==> src/rtl/perf_counter_collector.sv <==
// Consumer side of the performance-counter handshake: latches a finished window,
// divides latency sum by request count, keeps min/max/window stats and acks the counter.
module perf_counter_collector #(
  parameter int SUM_WD = 32,
  parameter int REQ_WD = 12,
  parameter int WIN_WD = 16
) (
  input  logic              i_bus_clk,
  input  logic              i_bus_rstn,
  input  logic              i_ready,
  input  logic [SUM_WD-1:0] i_cnt_sum,
  input  logic [REQ_WD-1:0] i_req_cnt,
  input  logic              i_stat_clr,
  output logic              o_cp_cmplt,
  output logic              o_busy,
  output logic [SUM_WD-1:0] o_avg,
  output logic              o_avg_valid,
  output logic [SUM_WD-1:0] o_min_avg,
  output logic [SUM_WD-1:0] o_max_avg,
  output logic [WIN_WD-1:0] o_win_cnt,
  output logic              o_div_zero
);

  localparam int ITER_WD = $clog2(SUM_WD);
  localparam logic [ITER_WD-1:0] LAST_ITER = ITER_WD'(SUM_WD - 1);

  typedef enum logic [2:0] {IDLE, DIVIDE, UPDATE, ACK, WAIT_DROP} state_t;

  state_t              state;
  state_t              state_nxt;
  logic [SUM_WD-1:0]   quo_dvd;
  logic [REQ_WD-1:0]   divisor;
  logic [REQ_WD:0]     rem;
  logic [ITER_WD-1:0]  iter;
  logic                req_zero;
  logic [REQ_WD:0]     rem_shift;
  logic [REQ_WD:0]     rem_nxt;
  logic                quo_bit;
  logic                rem_top_unused;

  // quo_dvd shifts the dividend out of its MSB while quotient bits enter at the LSB.
  // The stored remainder is always below the divisor, so its top bit never matters.
  always_comb begin
    rem_shift = {rem[REQ_WD-1:0], quo_dvd[SUM_WD-1]};
    quo_bit   = (rem_shift >= {1'b0, divisor});
    rem_nxt   = quo_bit ? (rem_shift - {1'b0, divisor}) : rem_shift;
  end

  assign rem_top_unused = rem[REQ_WD];
  assign o_busy         = (state != IDLE);

  always_ff @(posedge i_bus_clk or negedge i_bus_rstn) begin
    if (!i_bus_rstn) state <= IDLE;
    else             state <= state_nxt;
  end

  // A zero divisor still spends one DIVIDE cycle so it is resolved from the latched register.
  always_comb begin
    state_nxt = state;
    case (state)
      IDLE:      if (i_ready) state_nxt = DIVIDE;
      DIVIDE:    if (req_zero || (iter == LAST_ITER)) state_nxt = UPDATE;
      UPDATE:    state_nxt = ACK;
      ACK:       state_nxt = WAIT_DROP;
      WAIT_DROP: if (!i_ready) state_nxt = IDLE;
      default:   state_nxt = IDLE;
    endcase
  end

  always_ff @(posedge i_bus_clk or negedge i_bus_rstn) begin
    if (!i_bus_rstn) begin
      quo_dvd     <= '0;
      divisor     <= '0;
      rem         <= '0;
      iter        <= '0;
      req_zero    <= 1'b0;
      o_avg       <= '0;
      o_avg_valid <= 1'b0;
      o_cp_cmplt  <= 1'b0;
    end else begin
      o_avg_valid <= 1'b0;
      o_cp_cmplt  <= (state == ACK);
      case (state)
        IDLE: begin
          if (i_ready) begin
            quo_dvd  <= i_cnt_sum;
            divisor  <= i_req_cnt;
            rem      <= '0;
            iter     <= '0;
            req_zero <= (i_req_cnt == '0);
          end
        end
        DIVIDE: begin
          if (!req_zero) begin
            quo_dvd <= {quo_dvd[SUM_WD-2:0], quo_bit};
            rem     <= rem_nxt;
            iter    <= iter + ITER_WD'(1);
          end
        end
        UPDATE: begin
          o_avg       <= req_zero ? '0 : quo_dvd;
          o_avg_valid <= 1'b1;
        end
        default: ;
      endcase
    end
  end

  // A clear arriving together with UPDATE wins, dropping that window's statistics.
  always_ff @(posedge i_bus_clk or negedge i_bus_rstn) begin
    if (!i_bus_rstn) begin
      o_min_avg  <= '1;
      o_max_avg  <= '0;
      o_win_cnt  <= '0;
      o_div_zero <= 1'b0;
    end else if (i_stat_clr) begin
      o_min_avg  <= '1;
      o_max_avg  <= '0;
      o_win_cnt  <= '0;
      o_div_zero <= 1'b0;
    end else if (state == UPDATE) begin
      if (o_win_cnt != '1) o_win_cnt <= o_win_cnt + WIN_WD'(1);
      if (req_zero) begin
        o_div_zero <= 1'b1;
      end else begin
        if (quo_dvd < o_min_avg) o_min_avg <= quo_dvd;
        if (quo_dvd > o_max_avg) o_max_avg <= quo_dvd;
      end
    end
  end

endmodule
==> config.mk <==
export PLATFORM = ihp-sg13g2
export DESIGN_NAME = perf_counter_collector
export DESIGN_NICKNAME = d
export VERILOG_FILES = /design/src/rtl/perf_counter_collector.sv
export SDC_FILE = /design/constraint.sdc
export NUM_CORES = 1
export LEC_CHECK = 0
export ABC_AREA = 1
export BUFFER_PORTS_ARGS = -buffer_cell sg13g2_buf_2
export CORE_ASPECT_RATIO = 1.4
export CORE_UTILIZATION = 40
export CTS_CLUSTER_DIAMETER = 150
export DETAILED_ROUTE_END_ITERATION = 16
export HOLD_SLACK_MARGIN = 0.06
export PLACE_DENSITY_LB_ADDON = 0.08
export SETUP_SLACK_MARGIN = 0.2
export SLEW_MARGIN = 20
export SYNTH_ARGS = -nofsm -noshare
export SYNTH_HDL_FRONTEND = slang
export SYNTH_SLANG_ARGS = --single-unit
==> constraint.sdc <==
create_clock -name i_bus_clk -period 1.7 [get_ports i_bus_clk]
set_clock_uncertainty 0.2 [all_clocks]
set_input_delay 0.17 -clock i_bus_clk [delete_from_list [all_inputs] [get_ports i_bus_clk]]
set_output_delay 0.17 -clock i_bus_clk [all_outputs]
set_load 0.05 [all_outputs]
==> impl_metrics.json, run 1 <==
{
  "worst_setup_hold_path_clk_slew_ps": 30,
  "core_um2": 42300,
  "tritoncts_num_sinks": 180,
  "die_w_um": 210,
  "metal3_length_um": 18200,
  "crit_type": "register to register",
  "layout-drive-gt1-share": 0.300,
  "ctsHtreeMaxLevel": 5,
  "status": "finished, violations left",
  "post_synth_inst_count": 1176,
  "io_pins": 164,
  "place.gp.congestion": 0.513,
  "placed_cell_area_um2": 21600,
  "synth_warnings": 1,
  "initial_utilization": 0.407,
  "drt_total_wl_um": 43700,
  "avg_vias_per_cell": 5.37,
  "total_clock_buffers_created_by_cts": 49,
  "timing.slew.headroom": 0.907,
  "clk-insertion-delay-late_ps": 370,
  "fin_tns_setup_ps": -10580,
  "fp.dieArea_um2": 59000,
  "worstPathArrival_ps": 1970,
  "timing.final.hold_violations": 0,
  "detail_route.wirelength.metal2_um": 24100,
  "grt_setup_unrepaired": "yes",
  "path_max_fanout": 4,
  "synth_sequential_area_ratio": 0.512,
  "netSwitchingPower_uw": 7140,
  "fanout_violations": 1,
  "yosys.area.top_type_share": 0.512,
  "synth_area_per_cell_um2": 14.6,
  "core.rowCount": 64,
  "power.sequential.fraction": 0.388,
  "worst_slew_pin_slew_ps": 232,
  "postLayoutSetupSlackWorst_ps": -217,
  "clock_network_fraction_of_total_power": 0.199,
  "antennaDiodeCount": 0,
  "first_global_vias": 10000,
  "pwr_density_cell_nw_per_um2": 835,
  "drt_drc_violations_left": 0,
  "floorplan.tapcells": 0,
  "p_int_uw": 14100,
  "chipHeight_um": 280,
  "dr_wl_metal4_um": 1390,
  "min_period_ps": 1920,
  "detail-route-antenna-nets": 0,
  "routedWlPerCell_um": 23.7,
  "cp_data_required_time_ps": 1750,
  "drt_iter0_drc": 506,
  "port-buffer-count": 163,
  "post_synth_num_cell_types": 33,
  "max_cap_viol_count": 0,
  "report.final.setup_viol": 91,
  "combPwrFrac": 0.413,
  "grt_overflow": 0,
  "hpwl_um": 33200,
  "worst_setup_path_start_kind": "register",
  "synth-seq-cells": 180,
  "drt_first_pass_iters": 5,
  "maxClockFrequency_ghz": 0.522,
  "grt_max_degree": 17,
  "grt_first_pass_wirelength_um": 67000,
  "switching_share": 0.335,
  "highest_metal_layer_with_signal_wires": "Metal5",
  "cts_tree": "built",
  "vdd_ir_drop_max_v": 0.0161,
  "syn_nets": 1224,
  "post-route-period-util": 1.13,
  "violations_in_the_final_reports": "fanout limit, setup timing",
  "setup.worst_path.end_class": "register",
  "synth_top_cells_by_area": "sg13g2_dfrbpq_1 (51%), sg13g2_nand2_1 (11%), sg13g2_o21ai_1 (9.5%)",
  "grtUsageTotal": 0.0983,
  "place_worst_setup_slack_ps": -279,
  "cts-root-buf": "sg13g2_buf_8",
  "clockBufferDepth": 3,
  "netlist_area_um2": 17200,
  "p_leak_uw": 1.23,
  "postLayoutCellArea_um2": 25500,
  "yosys.area.top_type": "sg13g2_dfrbpq_1",
  "syn_to_final_growth_pct": 48.1,
  "antenna_found_initial": 0,
  "min_path_type": "register to register",
  "nNetsFinal": 1879,
  "routed_vias": 9897,
  "final_max_slew_viol_count": 0
}
## worst max-delay path, cell delays in order, from the launching register on
cell and delay [ps]:
sg13g2_dfrbpq_2 200, sg13g2_nor2_2 50, sg13g2_o21ai_1 150, sg13g2_nand2_2 80, sg13g2_nand2_2 50, sg13g2_nand2_2 50
sg13g2_nand3_1 60, sg13g2_buf_1 70, sg13g2_buf_1 60, sg13g2_buf_1 70, sg13g2_buf_1 70, sg13g2_buf_1 70
sg13g2_buf_1 60, sg13g2_buf_1 70, sg13g2_buf_1 70, sg13g2_buf_1 60, sg13g2_buf_1 70, sg13g2_nand2_2 40
sg13g2_xnor2_1 100, sg13g2_a21oi_2 60, sg13g2_o21ai_1 60, sg13g2_nand2_1 30
## stage by stage
stage	total power (uW)	hold slack, ps	std cells	util
2_1_floorplan	13100	63.2	1176	-
3_3_place_gp	16100	73.2	1649	0.511
3_5_place_dp	16200	75.9	1649	0.511
4_1_cts	21100	-189	1823	0.591
5_1_grt	22500	98.9	1844	0.603
6_report	21300	83.8	1844	0.603
## path summary, 6_finish.rpt
kind / from / end / cells after the start / slack (ps)
worst max-delay path: rem[0]$_DFFE_PN0P_ / rem[5]$_DFFE_PN0P_ / 21 / -220
worst min-delay path: iter[2]$_DFFE_PN0P_ / iter[2]$_DFFE_PN0P_ / 2 / 80
worst max register to register: rem[0]$_DFFE_PN0P_ / rem[5]$_DFFE_PN0P_ / 21 / -220
worst min register to register: iter[2]$_DFFE_PN0P_ / iter[2]$_DFFE_PN0P_ / 2 / 80
max in group asynchronous: i_bus_rstn / o_avg[10]$_DFFE_PN0P_ / 5 / 570
min in group asynchronous: i_bus_rstn / o_win_cnt[2]$_DFFE_PN0P_ / 2 / 210
## layout by cell type (no fill, tap or decap), types with 5 or more instances in the layout
master                count
sg13g2_nand4_1           21
sg13g2_xor2_1             6
sg13g2_xnor2_1           13
sg13g2_dfrbpq_1         137
sg13g2_nor4_2             9
sg13g2_buf_8             68
sg13g2_nor3_2            13
sg13g2_a21oi_2           21
sg13g2_inv_2             27
sg13g2_nor2b_2            7
sg13g2_nand2b_1          14
sg13g2_nand2_2           80
sg13g2_buf_1            349
sg13g2_nor2_1            39
sg13g2_dlygate4sd3_1     52
sg13g2_a21oi_1           32
sg13g2_buf_16            23
sg13g2_a21o_1             5
sg13g2_nand3_1           53
sg13g2_inv_4             10
sg13g2_a22oi_1           23
sg13g2_nor2b_1            7
sg13g2_inv_1            129
sg13g2_nand2_1          200
sg13g2_nor3_1            11
sg13g2_dfrbpq_2          43
sg13g2_nor2_2            31
sg13g2_buf_2            216
sg13g2_o21ai_1          180
## routing by layer
layer,vias up,global-route usage
Metal2,4367,0.256
Metal4,2,0.00528
Metal5,-,0
Metal3,208,0.146
Metal1,5320,-
## registers in the layout (all words and copies together) (netlist names)
signal / flops
o_avg_valid: 1
req_zero: 1
iter: 5
o_max_avg: 32
state: 3
o_min_avg: 32
quo_dvd: 32
divisor: 12
rem: 12
o_win_cnt: 16
o_div_zero: 1
o_avg: 32
o_cp_cmplt: 1
## layout make-up
cell class	instances	area, um^2
clock buffers	52	1530
clock inverters	12	65.3
fillers	2324	16800
inverters	155	960
multi-input cells	785	7520
flip-flops and latches	180	8900
repair buffers	660	6520
## timing repair
action,4_1_cts,5_1_grt
gates resized for setup,102,51
hold buffers,49,3
setup buffers,61,18
setup endpoints to repair,109,150
hold endpoints to repair,84,4
pin swaps,38,45
## logic make-up after synthesis
| logic type | synth area share |
|---|---|
| flops | 0.512 |
| xor+xnor | 0.0160 |
| simple gates | 0.240 |
| buf+inv | 0.0823 |
| mux | 0.00422 |
| compound gates | 0.145 |
## synth_stat cells, drive strengths merged
cell / count
nand2: 280
dfrbpq: 180
o21ai: 180
inv: 155
nor2: 70
buf: 56
a21oi: 53
nand3: 53
nor3: 24
a22oi: 23
nand4: 21
nand2b: 14
nor2b: 14
nor4: 13
xnor2: 13
xor2: 6
a21o: 5
and2: 4
mux2: 4
a221oi: 3
nand3b: 3
and3: 2
## power groups by stage
| stage | clock (uW) | sequential (uW) | combinational, uW |
|---|---|---|---|
| final | 4240 | 8250 | 8790 |
| after global routing | 4490 | 8360 | 9660 |
| after CTS | 4290 | 8240 | 8540 |
| after detailed placement | 0 | 8270 | 7940 |
| after global placement | 0 | 8260 | 7850 |
| after floorplan | 0 | 8880 | 4190 |
Power figures use the tool's default switching activity.
==> run 2: changes to the inputs <==
Settings changed: CELL_PAD_IN_SITES_DETAIL_PLACEMENT set to 0, CELL_PAD_IN_SITES_GLOBAL_PLACEMENT set to 1, SKIP_LAST_GASP set to 1.
==> run 2 against run 1 <==
Effect of this change:
- the flow still finishes with violations (fanout limit, setup timing)
- clock power about the same
- largest cell class unchanged
- flip-flop and latch count unchanged
- sequential power barely moved
- non-clock buffer count decreased by 3
- highest routed layer unchanged
- critical endpoint is now divisor[1]$_DFFE_PN0P_
- count of clock-buffer cells in the layout down 2
- cell count decreased by 0.27%
- power grew 0.27%
- cell area shrank 0.46%
- first-iteration DRC count rose by 13%
- largest power group unchanged
- register-to-register slack worse by 160 ps
==> impl_metrics.json, run 2 (same netlist as run 1, synthesis figures left out) <==
{
  "status": "finished, violations left",
  "violations_in_the_final_reports": "fanout limit, setup timing",
  "grtUsageTotal": 0.0988,
  "worstPathBufferInverterCount": 21,
  "use_metal4": 0.00122,
  "layout.cells.non_filler": 1839,
  "core_um2": 42300,
  "cts-root-buf": "sg13g2_buf_8",
  "nNetsFinal": 1876,
  "fanout_violations": 1,
  "p_leak_uw": 1.23,
  "antennaDiodeCount": 0,
  "place.gp.congestion": 0.511,
  "fp.dieArea_um2": 59000,
  "timing.final.hold_violations": 0,
  "cp_data_required_time_ps": 1740,
  "port-buffer-count": 163,
  "worst_setup_path_start_kind": "register",
  "pwr_density_cell_nw_per_um2": 841,
  "antenna_found_initial": 0,
  "routedWlPerCell_um": 24.0,
  "cts_tree": "built",
  "floorplan.tapcells": 0,
  "io_pins": 164,
  "grt_setup_unrepaired": "yes",
  "report.final.setup_viol": 86,
  "chipHeight_um": 280,
  "most_utilized_layer_in_the_global_route_result": "Metal2",
  "final_core_utilization": 0.600,
  "post-route-period-util": 1.22,
  "clk-insertion-delay-late_ps": 380,
  "critical_path_s_largest_stage_delay_ps": 180,
  "drt_first_pass_iters": 5,
  "detail-route-antenna-nets": 0,
  "ctsHtreeMaxLevel": 5,
  "worst_path_max_delay_cell": "sg13g2_dfrbpq_1",
  "first_global_vias": 10000,
  "layout.filler_cells": 2310,
  "crit_type": "register to register",
  "drt_total_wl_um": 44200,
  "worst_setup_hold_path_clk_slew_ps": 30,
  "tritoncts_num_sinks": 180,
  "worst_path_dominant_cell_family": "buffers and inverters",
  "place_worst_setup_slack_ps": -346,
  "vdd_ir_drop_max_v": 0.0221,
  "grt_max_degree": 17,
  "timing.slew.headroom": 0.894,
  "hpwl_um": 33400,
  "postLayoutSetupSlackWorst_ps": -375,
  "cp_cell_sequence": "inv_2, buf_1, buf_1, buf_1, buf_1, buf_1, buf_1, buf_1, buf_1, buf_1, buf_1, buf_1, buf_1, buf_1, buf_1, buf_1, buf_1, buf_1, buf_1, buf_1, buf_1, o21ai_1",
  "top_library_cells_by_usage_in_the_layout_fill_and_taps_aside": "sg13g2_buf_1 (358), sg13g2_buf_2 (203), sg13g2_nand2_1 (201)",
  "min_period_ps": 2070,
  "grt_use_metal2": 0.263,
  "die_w_um": 210,
  "min_path_type": "input port to register",
  "routed_vias": 9883,
  "layout-drive-gt1-share": 0.293,
  "final_max_slew_viol_count": 0,
  "drt_drc_violations_left": 0,
  "dp.cells": 1649,
  "worst_slew_pin_slew_ps": 266,
  "core.rowCount": 64,
  "grt_overflow": 0,
  "placed_cell_area_um2": 21600,
  "total_clock_buffers_created_by_cts": 49,
  "metal3_use_gr": 0.145,
  "initial_utilization": 0.407,
  "clockBufferDepth": 3,
  "grt_first_pass_wirelength_um": 67300,
  "setup.worst_path.end_class": "register",
  "layout.cells.most_common": "sg13g2_buf_1",
  "max_cap_viol_count": 0,
  "path_max_fanout": 3,
  "avg_vias_per_cell": 5.37,
  "syn_to_final_growth_pct": 47.4,
  "critical_path.most_common_cell": "sg13g2_buf_1",
  "maxClockFrequency_ghz": 0.482,
  "postLayoutCellArea_um2": 25400,
  "worstPathArrival_ps": 2110,
  "drt_iter0_drc": 570
}
[run 2: path summary, 6_finish.rpt]
kind,from,to,slack (ps),depth (start not counted)
max reg2reg,divisor[1]$_DFFE_PN0P_,divisor[1]$_DFFE_PN0P_,-370,22
max in group asynchronous,i_bus_rstn,quo_dvd[12]$_DFFE_PN0P_,450,4
min in group asynchronous,i_bus_rstn,rem[0]$_DFFE_PN0P_,350,3
max,divisor[1]$_DFFE_PN0P_,divisor[1]$_DFFE_PN0P_,-370,22
min,i_stat_clr,o_min_avg[10]$_DFFE_PN1P_,80,5
min reg2reg,iter[2]$_DFFE_PN0P_,iter[2]$_DFFE_PN0P_,90,2
[run 2: where the power goes]
group,switching [uW],internal [uW],total [uW]
logic,5180,3680,8860
clock network,1420,2820,4240
registers,581,7660,8240
total,7180,14200,21300
[run 2: area by class of cell]
class	instances	area (um^2)	area share
timing repair buffer	657	6430	0.254
inverter	155	947	0.0373
clock buffer	50	1510	0.0596
clock inverter	12	65.3	0.00257
sequential	180	8890	0.350
multi-input combinational	785	7520	0.297
[run 2: through the flow]
step	setup TNS (ps)	power [uW]	hold WS, ps
3_3_place_gp	-13120	16100	76.6
6_report	-16680	21300	79.4
5_1_grt	-29190	22600	104
3_5_place_dp	-15730	16200	75.9
2_1_floorplan	-1100	13100	63.2
4_1_cts	-11880	21100	-225
[run 2: per-layer routing]
metal / up-vias / routed length, um
Metal1: 5331 / -
Metal2: 4386 / 25000
Metal3: 160 / 18100
Metal4: 6 / 1090
Metal5: - / 11
[run 2: what timing repair did]
| action | in CTS | in global routing |
|---|---|---|
| resized for setup | 88 | 53 |
| pin swaps | 25 | 27 |
| endpoints found under the setup margin | 146 | 146 |
| setup buffers | 48 | 30 |
| endpoints found under the hold margin | 94 | 12 |
| hold buffers | 49 | 1 |
| cloned | 0 | 0 |
[run 2: tightest hold or removal path: stages]
cell and delay, ps:
sg13g2_buf_2 100, sg13g2_inv_1 90, sg13g2_buf_1 150, sg13g2_nand3_1 70, sg13g2_nand2_1 40
==> run 3: changes to the inputs <==
Settings changed: PLACE_DENSITY set to 0.74, PLACE_DENSITY_LB_ADDON 0.08 to unset.
==> run 3 against run 2 <==
Effect of this change:
- the flow still finishes with violations (fanout limit, setup timing)
- non-clock buffer count fell by 26
- sequential share of layout area rose by 0.11 points
- critical endpoint is now rem[3]$_DFFE_PN0P_
- core utilization fell by 0.13 points
==> impl_metrics.json, run 3 (same netlist as run 1, synthesis figures left out) <==
{
  "min_period_ps": 1940,
  "layout-drive-gt1-share": 0.301,
  "path_max_fanout": 3,
  "dr_wl_metal4_um": 1260,
  "report.final.setup_viol": 92,
  "grt_first_pass_wirelength_um": 67000,
  "worst_slew_pin_slew_ps": 258,
  "cp_data_required_time_ps": 1760,
  "drt_iter0_drc": 518,
  "fin_tns_setup_ps": -14370,
  "antenna_found_initial": 0,
  "timing.slew.headroom": 0.897,
  "min_path_type": "input port to register",
  "chipHeight_um": 280,
  "grt_max_degree": 17,
  "grt_setup_unrepaired": "yes",
  "grtUsageTotal": 0.0986,
  "drt_total_wl_um": 43700,
  "worst-r2r-setup-slack_ps": -240,
  "drt_drc_violations_left": 0,
  "routed_vias": 9809,
  "io_pins": 164,
  "postLayoutCellArea_um2": 25300,
  "top_library_cells_by_usage_in_the_layout_fill_and_taps_aside": "sg13g2_buf_1 (333), sg13g2_nand2_1 (201), sg13g2_buf_2 (196)",
  "core_um2": 42300,
  "maxClockFrequency_ghz": 0.517,
  "min_delay_path_depth": 6,
  "vdd_ir_drop_max_v": 0.0179,
  "min_delay_startpoint": "i_stat_clr",
  "post-route-period-util": 1.14,
  "fp.dieArea_um2": 59000,
  "ctsHtreeMaxLevel": 5,
  "max_cap_viol_count": 0,
  "port-buffer-count": 163,
  "layout.cells.most_common": "sg13g2_buf_1",
  "final_max_slew_viol_count": 0,
  "status": "finished, violations left",
  "r2r_cells": 21,
  "clockBufferDepth": 3,
  "floorplan.tapcells": 0,
  "avg_vias_per_cell": 5.41,
  "total_clock_buffers_created_by_cts": 49,
  "dp.cells": 1653,
  "layout.cells.non_filler": 1814,
  "metal3_length_um": 17900,
  "grt_overflow": 0,
  "r2r-start": "divisor[1]$_DFFE_PN0P_",
  "first_global_vias": 10100,
  "pwr_density_cell_nw_per_um2": 843,
  "cts_tree": "built",
  "final_core_utilization": 0.599,
  "place.gp.congestion": 0.528,
  "crit_type": "register to register",
  "hold_ws_ps": 2.56,
  "nNetsFinal": 1850,
  "timing.final.hold_violations": 0,
  "routedWlPerCell_um": 24.1,
  "postLayoutSetupSlackWorst_ps": -235,
  "detail-route-antenna-nets": 0,
  "tritoncts_num_sinks": 180,
  "placed_cell_area_um2": 21700,
  "violations_in_the_final_reports": "fanout limit, setup timing",
  "setup.worst_path.end_class": "register",
  "antennaDiodeCount": 0,
  "p_leak_uw": 1.24,
  "drt_first_pass_iters": 4,
  "die_w_um": 210,
  "worst_setup_path_start_kind": "register",
  "core.rowCount": 64,
  "hpwl_um": 33100,
  "layout.filler_cells": 2318,
  "cts-root-buf": "sg13g2_buf_8",
  "fanout_violations": 1,
  "worstPathArrival_ps": 1990,
  "detail_route.wirelength.metal2_um": 24600,
  "clk-insertion-delay-late_ps": 380,
  "initial_utilization": 0.407,
  "min_to": "o_max_avg[24]$_DFFE_PN0P_",
  "regToRegEndpoint": "rem[3]$_DFFE_PN0P_",
  "worst_setup_hold_path_clk_slew_ps": 30,
  "syn_to_final_growth_pct": 47.1
}
-- run 3: power by group --
| group | switching [uW] | internal, uW |
|---|---|---|
| logic | 5140 | 3700 |
| clock network | 1420 | 2830 |
| registers | 582 | 7670 |
| total | 7150 | 14200 |
-- run 3: layout make-up --
cell class	count	area, um^2	area share
Sequential cell	180	8900	0.352
Multi-Input combinational cell	785	7540	0.298
Timing Repair Buffer	631	6330	0.250
Clock buffer	51	1520	0.0600
Inverter	155	956	0.0378
Clock inverter	12	65.3	0.00258
-- run 3: how the worst max path moves through the flow --
stage / from / to / depth (start not counted)
after floorplan: o_win_cnt[0]$_DFFE_PN0P_ / o_win_cnt[11]$_DFFE_PN0P_ / 17
after global placement: quo_dvd[15]$_DFFE_PN0P_ / o_max_avg[2]$_DFFE_PN0P_ / 13
after detailed placement: quo_dvd[15]$_DFFE_PN0P_ / o_max_avg[3]$_DFFE_PN0P_ / 13
after CTS: quo_dvd[13]$_DFFE_PN0P_ / o_max_avg[2]$_DFFE_PN0P_ / 16
after global routing: quo_dvd[13]$_DFFE_PN0P_ / o_max_avg[15]$_DFFE_PN0P_ / 16
final: divisor[1]$_DFFE_PN0P_ / rem[3]$_DFFE_PN0P_ / 21
-- run 3: what timing repair did --
action	in CTS	in global routing
setup buffers	42	7
setup endpoints to repair	155	161
pin swaps	29	45
gates resized for setup	86	69
hold endpoints to repair	112	5
hold buffers	48	1
-- run 3: critical path, cell delays in order (launching register included) --
cell and delay, ps:
sg13g2_dfrbpq_2 190, sg13g2_inv_4 30, sg13g2_nor2_2 30, sg13g2_o21ai_1 130
sg13g2_nand2_2 70, sg13g2_nand2_2 40, sg13g2_buf_1 70, sg13g2_buf_1 70
sg13g2_buf_1 80, sg13g2_buf_1 70, sg13g2_buf_2 70, sg13g2_buf_1 60
sg13g2_buf_1 70, sg13g2_buf_1 80, sg13g2_buf_1 70, sg13g2_buf_1 80
sg13g2_buf_1 70, sg13g2_buf_1 70, sg13g2_xnor2_1 90, sg13g2_a21oi_1 70
sg13g2_o21ai_1 50, sg13g2_nand2_1 70
-- run 3: stage by stage --
stage          worst slack [ps]  power, uW
2_1_floorplan              -110      13100
3_3_place_gp               -220      16100
3_5_place_dp               -229      16200
4_1_cts                    -199      21000
5_1_grt                    -345      22600
6_report                   -235      21300
-- run 3: per-layer routing --
layer | part of all wire | track usage
Metal5 | 0 | 0
Metal4 | 0.029 | 0.000612
Metal3 | 0.41 | 0.142
Metal2 | 0.56 | 0.267
